Note: the PDK is modified. The flow below ran on ASAP7 with modified .lib files, in which the cells' delays, pin capacitances and power were randomly rescaled. The results are therefore not those of the original ASAP7. The other PDK files (.lef, .gds, wire RC) are unchanged.

--- src/rtl/dual_helix_pkg.sv ---
// -----------------------------------------------------------------------------
// dual_helix_pkg
// Shared types for the dual-helix SoC slice:
//   - dhs_apb_req_t / dhs_apb_resp_t : APB master request / slave response
//   - LDR_CMD_WRITE / LDR_CMD_READ   : command bytes of the UART loader frames
//   - ldr_state_e                    : UART loader FSM states
//   - ldr_le_byte()                  : little-endian byte select from a word
// -----------------------------------------------------------------------------
package dual_helix_pkg;

  typedef struct packed {
    logic [31:0] paddr;
    logic        psel;
    logic        penable;
    logic        pwrite;
    logic [31:0] pwdata;
    logic [3:0]  pstrb;
  } dhs_apb_req_t;

  typedef struct packed {
    logic        pready;
    logic [31:0] prdata;
    logic        pslverr;
  } dhs_apb_resp_t;

  localparam logic [7:0] LDR_CMD_WRITE = 8'hA5;
  localparam logic [7:0] LDR_CMD_READ  = 8'h5A;

  typedef enum logic [2:0] {
    LDR_IDLE,
    LDR_ADDR,
    LDR_DATA,
    LDR_SETUP,
    LDR_ACCESS,
    LDR_RESP
  } ldr_state_e;

  // Byte idx (0 = least significant) of a 32-bit word.
  function automatic logic [7:0] ldr_le_byte(input logic [31:0] word,
                                             input logic [1:0]  idx);
    return word[8*idx +: 8];
  endfunction

endpackage

--- src/rtl/uart_apb_loader.sv ---
// -----------------------------------------------------------------------------
// uart_apb_loader
// Turns a byte stream from a UART receiver into single APB transfers and
// answers each transfer with response bytes to the UART transmitter.
//   write frame : A5, addr[0..3], data[0..3]  -> response: status
//   read  frame : 5A, addr[0..3]              -> response: rdata[0..3], status
//   status      : NAK_BYTE when pslverr=1, otherwise ACK_BYTE
// A partial frame is abandoned when BYTE_TIMEOUT cycles pass without a byte;
// an unknown command byte is dropped. Both raise a one-cycle frame_err_o.
//
// Ports
//   clk_i        : clock, all logic on the rising edge
//   rst_i        : synchronous active-high reset
//   rx_data_i    : received byte          rx_valid_i : rx_data_i valid
//   rx_ready_o   : loader accepts a byte this cycle
//   tx_data_o    : response byte          tx_valid_o : tx_data_o valid
//   tx_ready_i   : transmitter accepts tx_data_o
//   apb_req_o    : APB master request (all-zero outside a transfer)
//   apb_resp_i   : APB response (pready, prdata, pslverr)
//   busy_o       : high whenever the loader is not idle
//   frame_err_o  : one-cycle pulse on unknown command or byte timeout
// -----------------------------------------------------------------------------
module uart_apb_loader
  import dual_helix_pkg::*;
#(
  parameter int unsigned BYTE_TIMEOUT = 1024,
  parameter logic [7:0]  ACK_BYTE     = 8'h06,
  parameter logic [7:0]  NAK_BYTE     = 8'h15
) (
  input  logic          clk_i,
  input  logic          rst_i,
  input  logic [7:0]    rx_data_i,
  input  logic          rx_valid_i,
  output logic          rx_ready_o,
  output logic [7:0]    tx_data_o,
  output logic          tx_valid_o,
  input  logic          tx_ready_i,
  output dhs_apb_req_t  apb_req_o,
  input  dhs_apb_resp_t apb_resp_i,
  output logic          busy_o,
  output logic          frame_err_o
);

  localparam int unsigned       CNT_W     = (BYTE_TIMEOUT > 2) ? $clog2(BYTE_TIMEOUT) : 1;
  localparam logic [CNT_W-1:0]  IDLE_LAST = CNT_W'(BYTE_TIMEOUT - 1);
  localparam logic [CNT_W-1:0]  IDLE_ONE  = CNT_W'(1);

  ldr_state_e       r_state;
  ldr_state_e       w_next_state;

  logic             r_is_write;
  logic [1:0]       r_byte_cnt;
  logic [CNT_W-1:0] r_idle_cnt;
  logic [31:0]      r_addr;
  logic [31:0]      r_wdata;
  logic [31:0]      r_rdata;
  logic             r_slverr;
  logic [2:0]       r_tx_idx;
  logic             r_frame_err;

  logic             w_cmd_ok;
  logic             w_rx_fire;
  logic             w_tx_fire;
  logic             w_tx_last;
  logic [7:0]       w_status;
  logic [7:0]       w_tx_byte;

  assign w_cmd_ok  = (rx_data_i == LDR_CMD_WRITE) || (rx_data_i == LDR_CMD_READ);
  assign w_rx_fire = rx_valid_i && rx_ready_o;
  assign w_tx_fire = tx_valid_o && tx_ready_i;
  assign w_status  = r_slverr ? NAK_BYTE : ACK_BYTE;

  // A write answers with the status byte only; a read sends rdata bytes 0..3
  // first, so index 4 is the status slot.
  assign w_tx_last = r_is_write || (r_tx_idx == 3'd4);
  assign w_tx_byte = w_tx_last ? w_status : ldr_le_byte(r_rdata, r_tx_idx[1:0]);

  assign frame_err_o = r_frame_err;

  // ---------------------------------------------------------------------------
  // State register
  // ---------------------------------------------------------------------------
  always_ff @(posedge clk_i) begin
    if (rst_i) begin
      r_state <= LDR_IDLE;
    end else begin
      r_state <= w_next_state;
    end
  end

  // ---------------------------------------------------------------------------
  // Next state and outputs
  // ---------------------------------------------------------------------------
  always_comb begin
    w_next_state = r_state;
    rx_ready_o   = 1'b0;
    tx_valid_o   = 1'b0;
    tx_data_o    = 8'h00;
    apb_req_o    = '0;
    busy_o       = 1'b1;

    unique case (r_state)
      LDR_IDLE: begin
        busy_o     = 1'b0;
        rx_ready_o = 1'b1;
        if (rx_valid_i && w_cmd_ok) begin
          w_next_state = LDR_ADDR;
        end
      end

      LDR_ADDR: begin
        rx_ready_o = 1'b1;
        // An arriving byte always beats the timeout in the same cycle.
        if (rx_valid_i) begin
          if (r_byte_cnt == 2'd3) begin
            w_next_state = r_is_write ? LDR_DATA : LDR_SETUP;
          end
        end else if (r_idle_cnt == IDLE_LAST) begin
          w_next_state = LDR_IDLE;
        end
      end

      LDR_DATA: begin
        rx_ready_o = 1'b1;
        if (rx_valid_i) begin
          if (r_byte_cnt == 2'd3) begin
            w_next_state = LDR_SETUP;
          end
        end else if (r_idle_cnt == IDLE_LAST) begin
          w_next_state = LDR_IDLE;
        end
      end

      LDR_SETUP: begin
        apb_req_o.psel   = 1'b1;
        apb_req_o.paddr  = r_addr;
        apb_req_o.pwrite = r_is_write;
        apb_req_o.pwdata = r_wdata;
        apb_req_o.pstrb  = r_is_write ? 4'hF : 4'h0;
        w_next_state     = LDR_ACCESS;
      end

      LDR_ACCESS: begin
        // No timeout here: a slave that never answers holds the loader until
        // reset, which is the only way psel may drop mid-transfer.
        apb_req_o.psel    = 1'b1;
        apb_req_o.penable = 1'b1;
        apb_req_o.paddr   = r_addr;
        apb_req_o.pwrite  = r_is_write;
        apb_req_o.pwdata  = r_wdata;
        apb_req_o.pstrb   = r_is_write ? 4'hF : 4'h0;
        if (apb_resp_i.pready) begin
          w_next_state = LDR_RESP;
        end
      end

      LDR_RESP: begin
        tx_valid_o = 1'b1;
        tx_data_o  = w_tx_byte;
        if (tx_ready_i && w_tx_last) begin
          w_next_state = LDR_IDLE;
        end
      end

      default: begin
        w_next_state = LDR_IDLE;
      end
    endcase
  end

  // ---------------------------------------------------------------------------
  // Frame assembly, idle timer, APB capture and response sequencing
  // ---------------------------------------------------------------------------
  always_ff @(posedge clk_i) begin
    if (rst_i) begin
      r_is_write  <= 1'b0;
      r_byte_cnt  <= 2'd0;
      r_idle_cnt  <= '0;
      r_addr      <= 32'h0;
      r_wdata     <= 32'h0;
      r_rdata     <= 32'h0;
      r_slverr    <= 1'b0;
      r_tx_idx    <= 3'd0;
      r_frame_err <= 1'b0;
    end else begin
      r_frame_err <= 1'b0;

      unique case (r_state)
        LDR_IDLE: begin
          r_byte_cnt <= 2'd0;
          r_idle_cnt <= '0;
          r_tx_idx   <= 3'd0;
          if (rx_valid_i) begin
            if (w_cmd_ok) begin
              r_is_write <= (rx_data_i == LDR_CMD_WRITE);
            end else begin
              r_frame_err <= 1'b1;
            end
          end
        end

        LDR_ADDR, LDR_DATA: begin
          if (w_rx_fire) begin
            // The 2-bit counter wraps to 0 after the 4th byte, ready for DATA.
            if (r_state == LDR_ADDR) begin
              r_addr[8*r_byte_cnt +: 8] <= rx_data_i;
            end else begin
              r_wdata[8*r_byte_cnt +: 8] <= rx_data_i;
            end
            r_byte_cnt <= r_byte_cnt + 2'd1;
            r_idle_cnt <= '0;
          end else if (r_idle_cnt == IDLE_LAST) begin
            r_frame_err <= 1'b1;
            r_idle_cnt  <= '0;
            r_byte_cnt  <= 2'd0;
          end else begin
            r_idle_cnt <= r_idle_cnt + IDLE_ONE;
          end
        end

        LDR_ACCESS: begin
          if (apb_resp_i.pready) begin
            r_rdata  <= apb_resp_i.prdata;
            r_slverr <= apb_resp_i.pslverr;
          end
        end

        LDR_RESP: begin
          if (w_tx_fire && !w_tx_last) begin
            r_tx_idx <= r_tx_idx + 3'd1;
          end
        end

        default: begin
          r_byte_cnt <= 2'd0;
        end
      endcase
    end
  end

endmodule

--- config.mk ---
export PLATFORM = asap7
export DESIGN_NAME = uart_apb_loader
export DESIGN_NICKNAME = d
export VERILOG_FILES = /design/src/rtl/dual_helix_pkg.sv /design/src/rtl/uart_apb_loader.sv
export SDC_FILE = /design/constraint.sdc
export NUM_CORES = 1
export LEC_CHECK = 0
export ABC_CLOCK_PERIOD_IN_PS = 780
export BUFFER_PORTS_ARGS = -buffer_cell BUFx2_ASAP7_75t_R
export CAP_MARGIN = 10
export CORE_AREA = 1.5 1.5 16.3 12.1
export CORNER = WC
export DETAILED_ROUTE_END_ITERATION = 10
export DIE_AREA = 0 0 17.8 13.6
export MAX_ROUTING_LAYER = M5
export PLACE_DENSITY = 0.83
export SLEW_MARGIN = 20
export SYNTH_ARGS = -nofsm -noshare
export SYNTH_HDL_FRONTEND = slang
export SYNTH_SLANG_ARGS = --single-unit
export TNS_END_PERCENT = 10
export WC_NLDM_LIB_FILES = /design/modified/asap7sc7p5t_AO_RVT_SS_nldm_211120.lib /design/modified/asap7sc7p5t_INVBUF_RVT_SS_nldm_220122.lib /design/modified/asap7sc7p5t_OA_RVT_SS_nldm_211120.lib /design/modified/asap7sc7p5t_SIMPLE_RVT_SS_nldm_211120.lib /design/modified/asap7sc7p5t_SEQ_RVT_SS_nldm_220123.lib
--- constraint.sdc ---
# times in ps, capacitances in fF
create_clock -name clk_i -period 780 [get_ports clk_i]
set_input_delay 156 -clock clk_i [delete_from_list [all_inputs] [get_ports clk_i]]
set_output_delay 156 -clock clk_i [all_outputs]
set_load 2 [all_outputs]
--- asap7_excerpts/config.mk ---
# Some lines of asap7/config.mk
# The design's config.mk overrides what is set with ?=.
export DONT_USE_CELLS          = *x1p*_ASAP7* *xp*_ASAP7*
export DONT_USE_CELLS          += SDF* ICG*
export IO_PLACER_H             ?= M4
export IO_PLACER_V             ?= M5
export PLACE_DENSITY ?= 0.60
export MIN_ROUTING_LAYER       ?= M2
export MIN_CLK_ROUTING_LAYER   ?= M4
export MAX_ROUTING_LAYER       ?= M7
--- asap7_excerpts/tech.lef ---
# Some lines of asap7/lef/asap7_tech_1x_201209.lef
LAYER M2
  TYPE ROUTING ;
  DIRECTION HORIZONTAL ;
  WIDTH 0.018 ;
  PITCH 0.045 0.036 ;
END M2
LAYER M3
  TYPE ROUTING ;
  DIRECTION VERTICAL ;
  PITCH 0.036 ;
  WIDTH 0.018 ;
END M3
LAYER M4
  TYPE ROUTING ;
  DIRECTION HORIZONTAL ;
  PITCH 0.048 ;
  WIDTH 0.024 ;
END M4
LAYER M5
  TYPE ROUTING ;
  DIRECTION VERTICAL ;
  PITCH 0.048 ;
  WIDTH 0.024 ;
END M5
LAYER M6
  TYPE ROUTING ;
  DIRECTION HORIZONTAL ;
  PITCH 0.064 ;
  WIDTH 0.032 ;
END M6
LAYER M7
  TYPE ROUTING ;
  DIRECTION VERTICAL ;
  PITCH 0.064 ;
  WIDTH 0.032 ;
  TYPE ROUTING ;
  DIRECTION VERTICAL ;
END M7
# Some lines of asap7/lef/asap7sc7p5t_28_R_1x_220121a.lef
SITE asap7sc7p5t
  CLASS CORE ;
  SIZE 0.054 BY 0.270 ;
END asap7sc7p5t
--- asap7_excerpts/setRC.tcl ---
# Some lines of asap7/setRC.tcl
# Resistance in kohm and capacitance in fF, per um of wire. Final timing uses extracted values instead.
set_layer_rc -layer M2 -resistance 4.62311E-02 -capacitance 1.84542E-01
set_layer_rc -layer M3 -resistance 3.63251E-02 -capacitance 1.53955E-01
set_layer_rc -layer M4 -resistance 2.03083E-02 -capacitance 1.89434E-01
set_layer_rc -layer M5 -resistance 1.93005E-02 -capacitance 1.71593E-01
set_layer_rc -layer M6 -resistance 1.18619E-02 -capacitance 1.76146E-01
set_layer_rc -layer M7 -resistance 1.25311E-02 -capacitance 1.47030E-01
set_wire_rc -signal -resistance 3.23151E-02 -capacitance 1.73323E-01
set_wire_rc -clock -resistance 5.13971E-02 -capacitance 1.44549E-01
--- asap7_excerpts/modified/cells.lib ---
/* modified .lib: these are not the original PDK's values */
/* Excerpt of the modified library that the flow read. Cells: for some kinds of gate, the type with
   the most total area after synthesis of run 1. Some cells of the worst setup path after layout of
   run 1 are included. Delay tables are given for some arcs of that path, cut to the rows and
   columns near its slews and loads. The other tables are samples, cut to their first index points.
   Units and nominal conditions, the same in each file, are given once. Other cells, attributes and
   tables are omitted. */
/* /design/modified/asap7sc7p5t_AO_RVT_SS_nldm_211120.lib (modified) */
library (asap7sc7p5t_AO_RVT_SS_nldm_211120) {
  delay_model : table_lookup;
  capacitive_load_unit (1,ff);
  leakage_power_unit : "1pW";
  time_unit : "1ps";
  voltage_unit : "1V";
  nom_voltage : 0.63;
  lu_table_template (delay_template_7x7_x1) {
    variable_1 : input_net_transition;
    variable_2 : total_output_net_capacitance;
  }
  cell (AOI21x1_ASAP7_75t_R) {
    area : 0.11664;
    leakage_power () {
      value : 1139.53;
    }
    pin (Y) {
      direction : output;
      function : "(!A1 * !B) + (!A2 * !B)";
      timing () {
        related_pin : "A1";
        timing_sense : negative_unate;
        timing_type : combinational;
        cell_rise (delay_template_7x7_x1) {
          index_1 ("5, 10");
          index_2 ("0.36, 0.72");
          values ( \
            "10.7196, 12.9074", \
            "11.7777, 13.9815" \
          );
        }
      }
    }
    pin (A1) {
      direction : input;
      capacitance : 0.875032;
    }
    pin (A2) {
      direction : input;
      capacitance : 0.752549;
    }
    pin (B) {
      direction : input;
      capacitance : 0.906397;
    }
  }
}
/* /design/modified/asap7sc7p5t_INVBUF_RVT_SS_nldm_220122.lib (modified) */
library (asap7sc7p5t_INVBUF_RVT_SS_nldm_211120) {
  lu_table_template (delay_template_7x7_x1) {
    variable_1 : input_net_transition;
    variable_2 : total_output_net_capacitance;
  }
  cell (BUFx2_ASAP7_75t_R) {
    area : 0.0729;
    leakage_power () {
      value : 1112.68;
    }
    pin (Y) {
      direction : output;
      function : "A";
    }
    pin (A) {
      direction : input;
      capacitance : 0.541955;
    }
  }
  cell (BUFx8_ASAP7_75t_R) {
    area : 0.17496;
    pin (Y) {
      direction : output;
      function : "A";
      timing () {
        related_pin : "A";
        timing_sense : positive_unate;
        timing_type : combinational;
        cell_rise (delay_template_7x7_x1) {
          index_1 ("10, 20, 40");
          index_2 ("46.08, 92.16");
          values ( \
            "78.9224, 122.022", \
            "83.0762, 126.19", \
            "91.6104, 134.527" \
          );
        }
      }
    }
    pin (A) {
      direction : input;
      capacitance : 0.851507;
    }
  }
  cell (INVx1_ASAP7_75t_R) {
    area : 0.04374;
    leakage_power () {
      value : 396.008;
    }
    pin (Y) {
      direction : output;
      function : "!A";
    }
    pin (A) {
      direction : input;
      capacitance : 0.457225;
    }
  }
  cell (INVx2_ASAP7_75t_R) {
    area : 0.05832;
    pin (Y) {
      direction : output;
      function : "!A";
      timing () {
        related_pin : "A";
        timing_sense : negative_unate;
        timing_type : combinational;
        cell_fall (delay_template_7x7_x1) {
          index_1 ("40, 80, 160, 320");
          index_2 ("2.88, 5.76, 11.52");
          values ( \
            "25.1159, 34.6611, 50.082", \
            "34.354, 47.6372, 66.9262", \
            "46.5168, 65.1917, 92.5631", \
            "63.2594, 89.3554, 127.279" \
          );
        }
      }
    }
    pin (A) {
      direction : input;
      capacitance : 0.876394;
    }
  }
}
/* /design/modified/asap7sc7p5t_OA_RVT_SS_nldm_211120.lib (modified) */
library (asap7sc7p5t_OA_RVT_SS_nldm_211120) {
  lu_table_template (delay_template_7x7_x1) {
    variable_1 : input_net_transition;
    variable_2 : total_output_net_capacitance;
  }
  power_lut_template (power_template_7x7_x1) {
    variable_1 : input_transition_time;
    variable_2 : total_output_net_capacitance;
  }
  cell (OA211x2_ASAP7_75t_R) {
    area : 0.11664;
    leakage_power () {
      value : 1661.09;
    }
    pin (Y) {
      direction : output;
      function : "(A1 * B * C) + (A2 * B * C)";
      timing () {
        related_pin : "A1";
        timing_sense : positive_unate;
        timing_type : combinational;
        cell_rise (delay_template_7x7_x1) {
          index_1 ("5, 10, 20");
          index_2 ("1.44, 2.88");
          values ( \
            "33.2938, 39.0354", \
            "34.5148, 40.2423", \
            "37.1208, 42.865" \
          );
        }
      }
      internal_power () {
        related_pin : "C";
        when : "(!A1 * A2 * B)";
        rise_power (power_template_7x7_x1) {
          index_1 ("5, 10, 20");
          index_2 ("1.44, 2.88");
          values ( \
            "0.206212, 0.211616", \
            "0.205242, 0.210662", \
            "0.203535, 0.209385" \
          );
        }
      }
    }
    pin (A1) {
      direction : input;
      capacitance : 0.389165;
    }
    pin (A2) {
      direction : input;
      capacitance : 0.414007;
    }
    pin (B) {
      direction : input;
      capacitance : 0.31385;
    }
    pin (C) {
      direction : input;
      capacitance : 0.322634;
    }
  }
}
/* /design/modified/asap7sc7p5t_SIMPLE_RVT_SS_nldm_211120.lib (modified) */
library (asap7sc7p5t_SIMPLE_RVT_SS_nldm_211120) {
  lu_table_template (delay_template_7x7_x1) {
    variable_1 : input_net_transition;
    variable_2 : total_output_net_capacitance;
  }
  power_lut_template (power_template_7x7_x1) {
    variable_1 : input_transition_time;
    variable_2 : total_output_net_capacitance;
  }
  cell (AND3x1_ASAP7_75t_R) {
    area : 0.08748;
    leakage_power () {
      value : 1161.01;
    }
    pin (Y) {
      direction : output;
      function : "(A * B * C)";
      timing () {
        related_pin : "C";
        timing_sense : positive_unate;
        timing_type : combinational;
        cell_fall (delay_template_7x7_x1) {
          index_1 ("40, 80");
          index_2 ("0.72, 1.44");
          values ( \
            "38.8585, 43.5261", \
            "49.049, 54.0246" \
          );
        }
      }
    }
    pin (A) {
      direction : input;
      capacitance : 0.609021;
    }
    pin (B) {
      direction : input;
      capacitance : 0.567358;
    }
    pin (C) {
      direction : input;
      capacitance : 0.566481;
    }
  }
  cell (NAND2x1_ASAP7_75t_R) {
    area : 0.08748;
    leakage_power () {
      value : 795.522;
    }
    pin (Y) {
      direction : output;
      function : "(!A) + (!B)";
      timing () {
        related_pin : "A";
        timing_sense : negative_unate;
        timing_type : combinational;
        cell_rise (delay_template_7x7_x1) {
          index_1 ("5, 10");
          index_2 ("0.72, 1.44");
          values ( \
            "11.0202, 14.5146", \
            "12.2307, 15.7551" \
          );
        }
      }
      internal_power () {
        related_pin : "B";
        rise_power (power_template_7x7_x1) {
          index_1 ("5, 10");
          index_2 ("0.72, 1.44");
          values ( \
            "0.190446, 0.196403", \
            "0.182624, 0.190083" \
          );
        }
      }
    }
    pin (A) {
      direction : input;
      capacitance : 1.04514;
    }
    pin (B) {
      direction : input;
      capacitance : 1.04462;
    }
  }
  cell (NOR2x1_ASAP7_75t_R) {
    area : 0.08748;
    leakage_power () {
      value : 703.316;
    }
    pin (Y) {
      direction : output;
      function : "(!A * !B)";
      timing () {
        related_pin : "B";
        timing_sense : negative_unate;
        timing_type : combinational;
        cell_rise (delay_template_7x7_x1) {
          index_1 ("5, 10, 20, 40");
          index_2 ("0.72, 1.44");
          values ( \
            "14.1391, 19.6437", \
            "15.6549, 21.1842", \
            "19.156, 24.6466", \
            "23.7721, 31.1598" \
          );
        }
        cell_fall (delay_template_7x7_x1) {
          index_1 ("80, 160, 320");
          index_2 ("0.72, 1.44, 2.88");
          values ( \
            "32.3569, 40.856, 53.7948", \
            "44.5889, 56.1818, 74.4149", \
            "62.3447, 78.0739, 103.274" \
          );
        }
      }
    }
    pin (A) {
      direction : input;
      capacitance : 0.799174;
    }
    pin (B) {
      direction : input;
      capacitance : 0.812306;
    }
  }
  cell (OR3x1_ASAP7_75t_R) {
    area : 0.08748;
    leakage_power () {
      value : 1117.62;
    }
    pin (Y) {
      direction : output;
      function : "(A) + (B) + (C)";
      timing () {
        related_pin : "A";
        timing_sense : positive_unate;
        timing_type : combinational;
        cell_rise (delay_template_7x7_x1) {
          index_1 ("5, 10");
          index_2 ("0.72, 1.44, 2.88");
          values ( \
            "25.7961, 32.3311, 44.8537", \
            "28.1346, 34.7018, 47.2834" \
          );
        }
      }
    }
    pin (A) {
      direction : input;
      capacitance : 0.549179;
    }
    pin (B) {
      direction : input;
      capacitance : 0.510903;
    }
    pin (C) {
      direction : input;
      capacitance : 0.511424;
    }
  }
  cell (XOR2x2_ASAP7_75t_R) {
    area : 0.16038;
    leakage_power () {
      value : 2336.99;
    }
    pin (Y) {
      direction : output;
      function : "(A * !B) + (!A * B)";
      timing () {
        related_pin : "A";
        timing_sense : positive_unate;
        timing_type : combinational;
        when : "!B";
        cell_rise (delay_template_7x7_x1) {
          index_1 ("5, 10, 20");
          index_2 ("1.44, 2.88, 5.76");
          values ( \
            "25.2693, 29.94, 37.9875", \
            "26.3836, 31.0442, 39.086", \
            "28.303, 32.9635, 40.9924" \
          );
        }
      }
    }
    pin (A) {
      direction : input;
      capacitance : 0.720167;
    }
    pin (B) {
      direction : input;
      capacitance : 0.765983;
    }
  }
}
/* /design/modified/asap7sc7p5t_SEQ_RVT_SS_nldm_220123.lib (modified) */
library (asap7sc7p5t_SEQ_RVT_SS_nldm_220123) {
  lu_table_template (delay_template_7x7) {
    variable_1 : input_net_transition;
    variable_2 : total_output_net_capacitance;
  }
  power_lut_template (passive_power_template_7x1) {
    variable_1 : input_transition_time;
  }
  cell (DFFHQNx1_ASAP7_75t_R) {
    area : 0.2916;
    leakage_power () {
      value : 2959.35;
    }
    pin (QN) {
      direction : output;
      function : "IQN";
      timing () {
        related_pin : "CLK";
        timing_sense : non_unate;
        timing_type : rising_edge;
        cell_rise (delay_template_7x7) {
          index_1 ("20, 40");
          index_2 ("5.76, 11.52");
          values ( \
            "94.8256, 125.981", \
            "100.397, 131.556" \
          );
        }
      }
    }
    pin (CLK) {
      direction : input;
      capacitance : 0.500235;
      internal_power () {
        when : "(!D * !QN)";
        fall_power (passive_power_template_7x1) {
          index_1 ("5, 10");
          values ( \
            "0.690492, 0.687274" \
          );
        }
      }
    }
    pin (D) {
      direction : input;
      capacitance : 0.587693;
    }
    ff (IQN,IQNN) {
      clocked_on : "CLK";
      next_state : "!D";
    }
  }
}
Results with the modified .lib:
* Use of the excerpt's cells after synthesis of run 1 *
instances and area
  cell                           count  total area (um^2)
  DFFHQNx1                       117    34.117
  OA211x2                        116    13.530
  NAND2x1                        120    10.498
  BUFx2                          95     6.926
  NOR2x1                         72     6.299
  INVx1                          36     1.575
  OR3x1                          16     1.400
  AND3x1                         14     1.225
  AOI21x1                        7      0.816
  XOR2x2                         3      0.481
  types not in the excerpt (19)  125    15.003
  all cells                      721    91.869

* Worst setup path after layout of run 1, arc by arc *
With extracted wires. A load is pins plus wire; the timer also models wire resistance, so a delay can differ from the table's value at that load.

launch
  path type = reg2out
  launch clock arrival = 146.0 ps

arcs
  cell      timing arc  transitions   wire delay to the input (ps)  input transition (ps)  fanout  output load (fF)  cell delay (ps)  arrival at the output (ps)
  DFFHQNx1  CLK -> QN   rise -> rise  0.0                           24.5                   10      7.30              104.2            250.2
  INVx2     A -> Y      rise -> fall  0.5                           99.8                   7       4.97              47.7             298.3
  AND3x1    C -> Y      fall -> fall  0.3                           55.7                   1       0.88              43.9             342.5
  NOR2x1    B -> Y      fall -> rise  0.1                           18.2                   1       1.01              20.7             363.3
  BUFx8     A -> Y      rise -> rise  0.1                           26.8                   67      63.49             85.3             448.6
  NOR2x1    B -> Y      rise -> fall  36.1                          190.6                  1       0.74              48.3             533.0
  BUFx2     A -> Y      fall -> fall  0.1                           50.3                   1       2.24              51.8             584.8

at the end point
  arrival = 585.1 ps
  required time = 624.0 ps
  setup slack = 38.9 ps

Results with the modified .lib:
==> results.toml, run 1 <==
[status]
status = "completed"

[synthesis]
yosysTopAreaCellShare_pct = 37.14
netlist_area_um2 = 91.87
synthCells = 721
syn_area_per_cell_um2 = 0.1274
ys_seq_area_share_pct = 37.14
ys_ff_latch = 117
synth_area_leader_cell = "DFFHQNx1"
yosysWarnings = 1
syn-num-nets = 767
synth_area_leaders = "DFFHQNx1 37%, OA211x2 15%, NAND2x1 11%, BUFx2 7.5%, BUFx6f 7.3%"
synth_cell_types = 29

[power_and_ir_drop]
swShare_pct = 15.49
p_seq_share_pct = 52.8
p_sw_w = 0.00006305
p_comb_share_pct = 2.5
ir_drop_uv = 1389
p_per_area_nw_per_um2 = 4310
power_w = 0.0004071
internal-power_w = 0.0003430
clock_power_share_pct = 44.8
leakage_nw = 1024

[sta]
fin_crit_ps = 741.1
rsz0062_at_grt = "false"
skew_ps = 7.957
tightest_slew_ps = 235.4
setup_viol = 0
timing.slew.headroom_pct = 26.43
fin_crit_sh_pct = 95.01
final.setup.tns_ps = 0
final_hold_viol_count = 0
fin_hold_ws_ps = 51.02
timing.fmax_mhz = 1349
drv_slew = 0

[setup_path]
critPathArrivalTime_ps = 585
critPathLaunchType = "flop"
timing.rr.end = "r_addr[19]$_SDFFE_PP0P_"
crit_fanout = 67
r2r_cells = 7
r2r-start = "r_state[1]$_SDFFE_PP0P_"
reg2reg_setup_slack_ps = 233
crit_type = "flop to output pin"
cp-end-kind = "output pin"
worstPathRequired_ps = 624

[placed_design]
port_buffers = 128
gp_congestion = 0.5963
dp_hpwl_mm = 1.224
dp.cells = 787

[floorplanning]
core_area_um2 = 151.3
io_pins = 129
die_area_um2 = 242.1
die_w_um = 17.80
fp-row-count = 38
initial_core_util_pct = 60.74
die_y_um = 13.60

[cells_and_area]
layout-drive-gt1-share_pct = 44.19
antennaDiodeCount = 0
nNetsFinal = 776
final_core_util_pct = 62.43
layout_commonest_cell = "BUFx2"
areaGrowthSynthToFinish_pct = 2.793
final_cells = 816
most-common-layout-cells = "140 x BUFx2, 120 x NAND2x1, 117 x DFFHQNx1, 116 x OA211x2, 71 x NOR2x1"

[detailed_routing]
drcViolationCount = 0
wirelength_mm = 1.724
dr.pass1.iters = 4
wire_per_inst_um = 2.113
ant_nets = 0
vias_per_cell = 7.364
drt_iter0_drc = 241
vias = 6009

[clock_network]
clk_path_buf_depth = 2
cts.clk_slew.worst_paths_ps = 25
cts_tree = "done"
cts_root_buf = "BUFx4"
cts_max_level = 4
cts_setup_buffers = 0
cts_hold_buf = 0
cts.sinks = 117
cts_made_buffers = 17
clk_latency_ps = 147

[min_path]
hold_class = "primary input to flop"
hp-start = "rst_i"
min_to = "r_state[1]$_SDFFE_PP0P_"
hold_depth = 2

[global_route]
grt-ovfl-total = 0
grt_use_total_pct = 11.25
grt_pass1_wl_mm = 2.701
grt_max_degree = 76
first_global_vias = 5641

[run]
cap_viol_max_count = 0
==> critical path, stage by stage (launching register included) <==
cell	delay, ps
DFFHQNx1	104
INVx2	48
AND3x1	44
NOR2x1	21
BUFx8	85
NOR2x1	48
BUFx2	52
==> synthesized netlist by cell type (all sizes together) <==
master	instances
XOR2	3
AO31	1
OR4	5
AO21	8
NAND3	1
AOI21	7
AOI22	1
BUF	156
AOI211	1
AO221	4
INV	37
OR3	16
AND4	8
AND3	14
NAND2	120
OR2	5
XNOR2	1
DFFHQN	117
AND2	12
NOR2	72
OAI21	5
OA21	10
OA211	116
AO32	1
==> per-stage QoR <==
stage          worst slack (ps)  instance area, µm²
6_report                  38.94               94.43
5_1_grt                   17.27               94.43
4_1_cts                   18.41               94.42
3_5_place_dp              126.8               89.90
3_3_place_gp              143.6               89.14
2_1_floorplan             200.8               91.87
==> state kept, by name, summed over array words and instances (netlist names) <==
name and flops:
r_slverr 1, r_is_write 1, frame_err_o 1, r_state 3, r_tx_idx 3, r_addr 32
r_byte_cnt 2, r_rdata 32, r_wdata 32, r_idle_cnt 10
==> power by group through the flow <==
stage          clock network, W  registers [W]   logic (W)
6_report               0.000182       0.000215   0.0000100
3_5_place_dp                  0       0.000222  0.00000998
2_1_floorplan                 0       0.000222  0.00000473
3_3_place_gp                  0       0.000222  0.00000979
5_1_grt                0.000190       0.000215   0.0000105
4_1_cts                0.000183       0.000215   0.0000100
==> metal layers <==
layer  routed length (µm)  vias to the layer above  global-route usage, %
M7                      0                        -                      -
M6                      0                        0                      -
M5                    119                        0                  4.307
M4                    177                      114                  3.178
M3                    775                      421                  15.82
M2                    652                     3138                  19.22
M1                      -                     2336                      -
==> kinds of logic after synthesis <==
logic type	count (synthesis)	synth area share, %
AOI/OAI and AO/OA	154	19.49
xor gates and xnor gates	4	0.6983
buffers and inverters	193	18.30
DFF	117	37.14
and+or+nand+nor	253	24.38
==> worst max-delay path by stage <==
stage                     slack, ps                     from            end  cells after the start
after global routing             17  r_state[0]$_SDFFE_PP0P_  apb_req_o[53]                      6
final                            39  r_state[0]$_SDFFE_PP0P_  apb_req_o[53]                      6
after CTS                        18  r_state[0]$_SDFFE_PP0P_   apb_req_o[1]                      6
after floorplan                 201  r_state[0]$_SDFFE_PP0P_  apb_req_o[38]                      8
after global placement          144  r_state[0]$_SDFFE_PP0P_   apb_req_o[1]                      6
after detailed placement        127  r_state[0]$_SDFFE_PP0P_   apb_req_o[1]                      6
==> timing repair <==
| item | 4_1_cts | 5_1_grt |
|---|---|---|
| pin swaps | 0 | 0 |
| cloned | 0 | 0 |
| resized for setup | 2 | 1 |
| setup endpoints to repair | 5 | 24 |
| hold endpoints to repair | 0 | 0 |
==> area by class of cell <==
class	count	area, µm²
well taps	76	2.216
multi-input cells	411	41.00
flip-flops and latches	117	34.12
repair buffers	146	10.96
inverters	37	1.706
clock inverters	5	0.4228
fillers	763	56.82
clock buffers	24	4.010
(Power assumes the default switching activity.)
==> run 2: changes to the inputs <==
==> constraint.sdc (replaced) <==
# times in ps, capacitances in fF
create_clock -name clk_i -period 780 [get_ports clk_i]
set_input_delay 156 -clock clk_i [delete_from_list [all_inputs] [get_ports clk_i]]
set_output_delay 156 -clock clk_i [all_outputs]
set_load 10 [all_outputs]
Results with the modified .lib:
==> results.toml, run 2 (synthesis results as in run 1) <==
[status]
status = "completed"

[floorplanning]
core_area_um2 = 151.3
die_y_um = 13.60
die_w_um = 17.80
initial_core_util_pct = 60.74
die_area_um2 = 242.1
io_pins = 129
fp-row-count = 38

[sta]
final.setup.tns_ps = 0
drv_slew = 0
skew_ps = 8.270
timing.slew.headroom_pct = 25.76
fin_crit_sh_pct = 96.69
setup_ws_ps = 25.80
fin_crit_ps = 754.2
fin_hold_ws_ps = 49.13
tightest_slew_ps = 237.6
rsz0062_at_grt = "false"
setup_viol = 0
timing.fmax_mhz = 1326
final_hold_viol_count = 0

[placed_design]
dp_hpwl_mm = 1.235
place_ws_ps = 139.1
gp_congestion = 0.5900
port_buffers = 128

[setup_path]
cp-end-kind = "output pin"
cp_cell_sequence = "BUFx2 > AND2x2 > AOI21x1 > AO21x1 > OA21x2 > BUFx2"
critPathArrivalTime_ps = 598
critPathSlowestCell = "DFFHQNx1"
max_stage_delay_ps = 128
crit_fanout = 19
crit_type = "flop to output pin"
critPathLaunchType = "flop"
worst-path-buf-inv = 2
critPathTopFamily = "buffers and inverters"
crit_top_cell = "BUFx2"
worstPathRequired_ps = 624

[clock_network]
clk_path_buf_depth = 2
cts_hold_buf = 0
cts.clk_slew.worst_paths_ps = 26
clk_latency_ps = 147
cts.sinks = 117
cts_tree = "done"
cts_setup_buffers = 0
cts_root_buf = "BUFx4"
cts_max_level = 4
cts_made_buffers = 17

[global_route]
grt_pass1_wl_mm = 2.738
grt-ovfl-total = 0
first_global_vias = 5484
grt_use_total_pct = 11.44
grt_max_degree = 76

[power_and_ir_drop]
leakage_nw = 1034
p_comb_share_pct = 2.5
p_sw_w = 0.00007123
ir_drop_uv = 1454
clock_power_share_pct = 45.3
swShare_pct = 17.34
internal-power_w = 0.0003386
p_seq_share_pct = 52.2
p_per_area_nw_per_um2 = 4316

[cells_and_area]
fillers = 781
areaGrowthSynthToFinish_pct = 3.618
top_regs = "r_addr: 32 flops, r_rdata: 32 flops, r_wdata: 32 flops"
antennaDiodeCount = 0
layout_commonest_cell = "BUFx2"
nNetsFinal = 776
most-common-layout-cells = "129 x BUFx2, 120 x NAND2x1, 117 x DFFHQNx1, 116 x OA211x2, 71 x NOR2x1"
layout-drive-gt1-share_pct = 44.41

[detailed_routing]
drcViolationCount = 0
wirelength_mm = 1.752
vias_per_cell = 7.347
ant_nets = 0
drt_iter0_drc = 203
dr.pass1.iters = 4
wire_per_inst_um = 2.139
vias = 6017

[min_path]
hold_class = "primary input to flop"

[run]
cap_viol_max_count = 0
-- run 2: what timing repair did --
action                     in CTS  in global routing
resized for setup               6                  3
cloned                          0                  0
setup endpoints to repair       5                 69
-- run 2: per-layer routing --
layer	vias to the layer above	wire length, µm	part of all wire [%]	GRT usage, %
M1	2339	-	-	-
M6	0	0	0	-
M3	404	792	45	16.18
M4	114	153	8.7	2.508
M7	-	0	0	-
M2	3160	681	39	19.80
M5	0	126	7.2	4.751
-- run 2: path summary, 6_finish.rpt --
path | start | end | slack (ps) | cells after the start
max | r_tx_idx[1]$_SDFFE_PP0P_ | tx_data_o[2] | 26 | 6
max reg2reg | r_state[1]$_SDFFE_PP0P_ | r_addr[16]$_SDFFE_PP0P_ | 240 | 7
min | rst_i | r_state[1]$_SDFFE_PP0P_ | 49 | 2
min reg2reg | r_idle_cnt[3]$_SDFFE_PP0P_ | r_idle_cnt[3]$_SDFFE_PP0P_ | 89 | 2
-- run 2: cell type report --
cell class              instances  area (µm²)  area share, %
multi-input cells             411       41.00          43.07
flip-flops and latches        117       34.12          35.84
repair buffers                146       11.10          11.66
clock buffers                  18       3.485          3.661
well taps                      76       2.216          2.328
inverters                      37       1.706          1.792
clock inverters                14       1.575          1.654
-- run 2: stage by stage --
stage | total power (W) | cell area (µm²) | std cells | util (%)
floorplan | 0.0002273 | 91.87 | 721 | -
global placement | 0.0002324 | 89.20 | 779 | 58.97
detailed placement | 0.0002325 | 89.96 | 787 | 59.48
CTS | 0.0004123 | 95.15 | 819 | 62.91
global route | 0.0004189 | 95.19 | 819 | 62.94
finish | 0.0004109 | 95.19 | 819 | 62.94
-- run 2: power by group through the flow --
| stage | combinational (W) | clock [W] | sequential, W |
|---|---|---|---|
| after global routing | 0.0000107 | 0.000194 | 0.000214 |
| final | 0.0000103 | 0.000186 | 0.000215 |
| after floorplan | 0.00000500 | 0 | 0.000222 |
| after CTS | 0.0000103 | 0.000187 | 0.000215 |
| after detailed placement | 0.0000102 | 0 | 0.000222 |
| after global placement | 0.0000101 | 0 | 0.000222 |
==> run 3: changes to the inputs <==
--- a/config.mk
+++ b/config.mk
@@ -7,11 +7,11 @@
 export LEC_CHECK = 0
 export ABC_CLOCK_PERIOD_IN_PS = 780
 export BUFFER_PORTS_ARGS = -buffer_cell BUFx2_ASAP7_75t_R
-export CAP_MARGIN = 10
-export CORE_AREA = 1.5 1.5 16.3 12.1
+export CAP_MARGIN = 20
+export CORE_AREA = 1.5 1.5 13.9 14.1
 export CORNER = WC
 export DETAILED_ROUTE_END_ITERATION = 10
-export DIE_AREA = 0 0 17.8 13.6
+export DIE_AREA = 0 0 15.4 15.6
 export MAX_ROUTING_LAYER = M5
 export PLACE_DENSITY = 0.83
 export SLEW_MARGIN = 20
Results with the modified .lib:
==> results.toml, run 3 (synthesis results as in run 1) <==
[sta]
fin_crit_sh_pct = 96.83
tightest_slew_ps = 240.8
final_hold_viol_count = 0
setup_ws_ps = 24.72
timing.fmax_mhz = 1324
setup_viol = 0
fin_crit_ps = 755.3
timing.slew.headroom_pct = 24.76
drv_slew = 0
skew_ps = 9.512
fin_hold_ws_ps = 50.14

[status]
status = "completed"

[setup_path]
crit_type = "flop to output pin"
critPathLaunchType = "flop"
critPathArrivalTime_ps = 599
cp-end-kind = "output pin"
worstPathRequired_ps = 624
crit_fanout = 32

[floorplanning]
initial_core_util_pct = 59.82
die_y_um = 15.60
fp-row-count = 46
die_area_um2 = 240.2
io_pins = 129
core_area_um2 = 153.6
die_w_um = 15.40

[power_and_ir_drop]
ir_drop_uv = 1441
p_per_area_nw_per_um2 = 4282
leakage_nw = 1039

[global_route]
grt-ovfl-total = 0
grt_pass1_wl_mm = 2.763
grt_use_total_pct = 11.38
grt_max_degree = 84
first_global_vias = 5633

[placed_design]
place_ws_ps = 126.7
dp.cells = 801
dp_hpwl_mm = 1.223
port_buffers = 128
gp_congestion = 0.6206

[detailed_routing]
drcViolationCount = 0
ant_nets = 0
wl_m3_um = 817
dr.pass1.iters = 4
drt-m2-wl_um = 657
drt_iter0_drc = 189
vias = 5907
wire_per_inst_um = 2.077
m4_length_um = 162
top_layer = "M5"
wirelength_mm = 1.732
vias_per_cell = 7.083

[cells_and_area]
layout-drive-gt1-share_pct = 44.61
top_regs = "r_addr: 32 flops, r_rdata: 32 flops, r_wdata: 32 flops"
nNetsFinal = 777
final_cells = 834
areaGrowthSynthToFinish_pct = 4.411
most-common-layout-cells = "129 x BUFx2, 120 x NAND2x1, 116 x OA211x2, 114 x DFFHQNx1, 72 x NOR2x1"
layout_commonest_cell = "BUFx2"
fillers = 748
antennaDiodeCount = 0

[clock_network]
clk_path_buf_depth = 2
cts_tree = "done"
cts_made_buffers = 17
cts_max_level = 4
cts.sinks = 117
cts_setup_buffers = 0
cts.clk_slew.worst_paths_ps = 26
clk_latency_ps = 148
cts_root_buf = "BUFx4"

[min_path]
hold_class = "primary input to flop"

[run]
cap_viol_max_count = 0
## run 3: changes by cell type in the layout (fill, tap and decap cells not counted), moves of 2 or more
cell and delta:
DFFHQNx1 -3, DFFHQNx2 +3, BUFx12f +2, BUFx4f +2
INVx5 -2, INVx6 -2
## run 3: cell type report
cell class / instances / area, µm² / area share [%]
timing repair buffer: 147 / 11.58 / 12.07
clock inverter: 9 / 1.064 / 1.110
clock buffer: 21 / 3.791 / 3.952
sequential: 117 / 34.16 / 35.61
inverter: 37 / 1.706 / 1.778
multi-input combinational: 411 / 40.94 / 42.68
tap: 92 / 2.683 / 2.797
## run 3: worst paths after layout
check / startpoint / to / slack (ps) / cells after the start
max reg2reg: r_state[1]$_SDFFE_PP0P_ / r_addr[22]$_SDFFE_PP0P_ / 244 / 7
min reg2reg: r_idle_cnt[3]$_SDFFE_PP0P_ / r_idle_cnt[3]$_SDFFE_PP0P_ / 89 / 2
max: r_state[2]$_SDFFE_PP0P_ / apb_req_o[54] / 25 / 6
min: rst_i / r_state[1]$_SDFFE_PP0P_ / 50 / 2
## run 3: per-stage QoR
stage | power (W) | cell area (µm²) | utilization (%) | setup TNS [ps]
finish | 0.0004108 | 95.92 | 62.45 | 0
global route | 0.0004182 | 95.92 | 62.45 | -4.809
CTS | 0.0004112 | 95.11 | 61.92 | 0
detailed placement | 0.0002325 | 90.16 | 58.71 | 0
global placement | 0.0002323 | 89.46 | 58.25 | 0
floorplan | 0.0002273 | 91.87 | - | 0
## run 3: per-layer routing
metal	up-vias	global-route usage [%]
M7	-	-
M6	0	-
M5	0	4.104
M4	84	3.223
M3	361	16.63
M2	3123	18.97
M1	2339	-
## run 3: critical path: stages (launching register included)
cell,delay (ps)
DFFHQNx2,102
INVx4,31
AND3x1,58
NOR2x1,60
BUFx12,83
NOR2x1,27
BUFx2,73
## run 3: timing repair
action,CTS,global route
resized for setup,3,13
hold buffers,0,0
gates cloned,0,1
endpoints found under the setup margin,64,64
## run 3: power breakdown
part / internal (W) / total (W) / switching (W)
Sequential: 0.000214 / 0.000215 / 0.000000148
Combinational: 0.00000539 / 0.0000111 / 0.00000504
Clock: 0.000123 / 0.000185 / 0.0000619
Total: 0.000343 / 0.000411 / 0.0000671
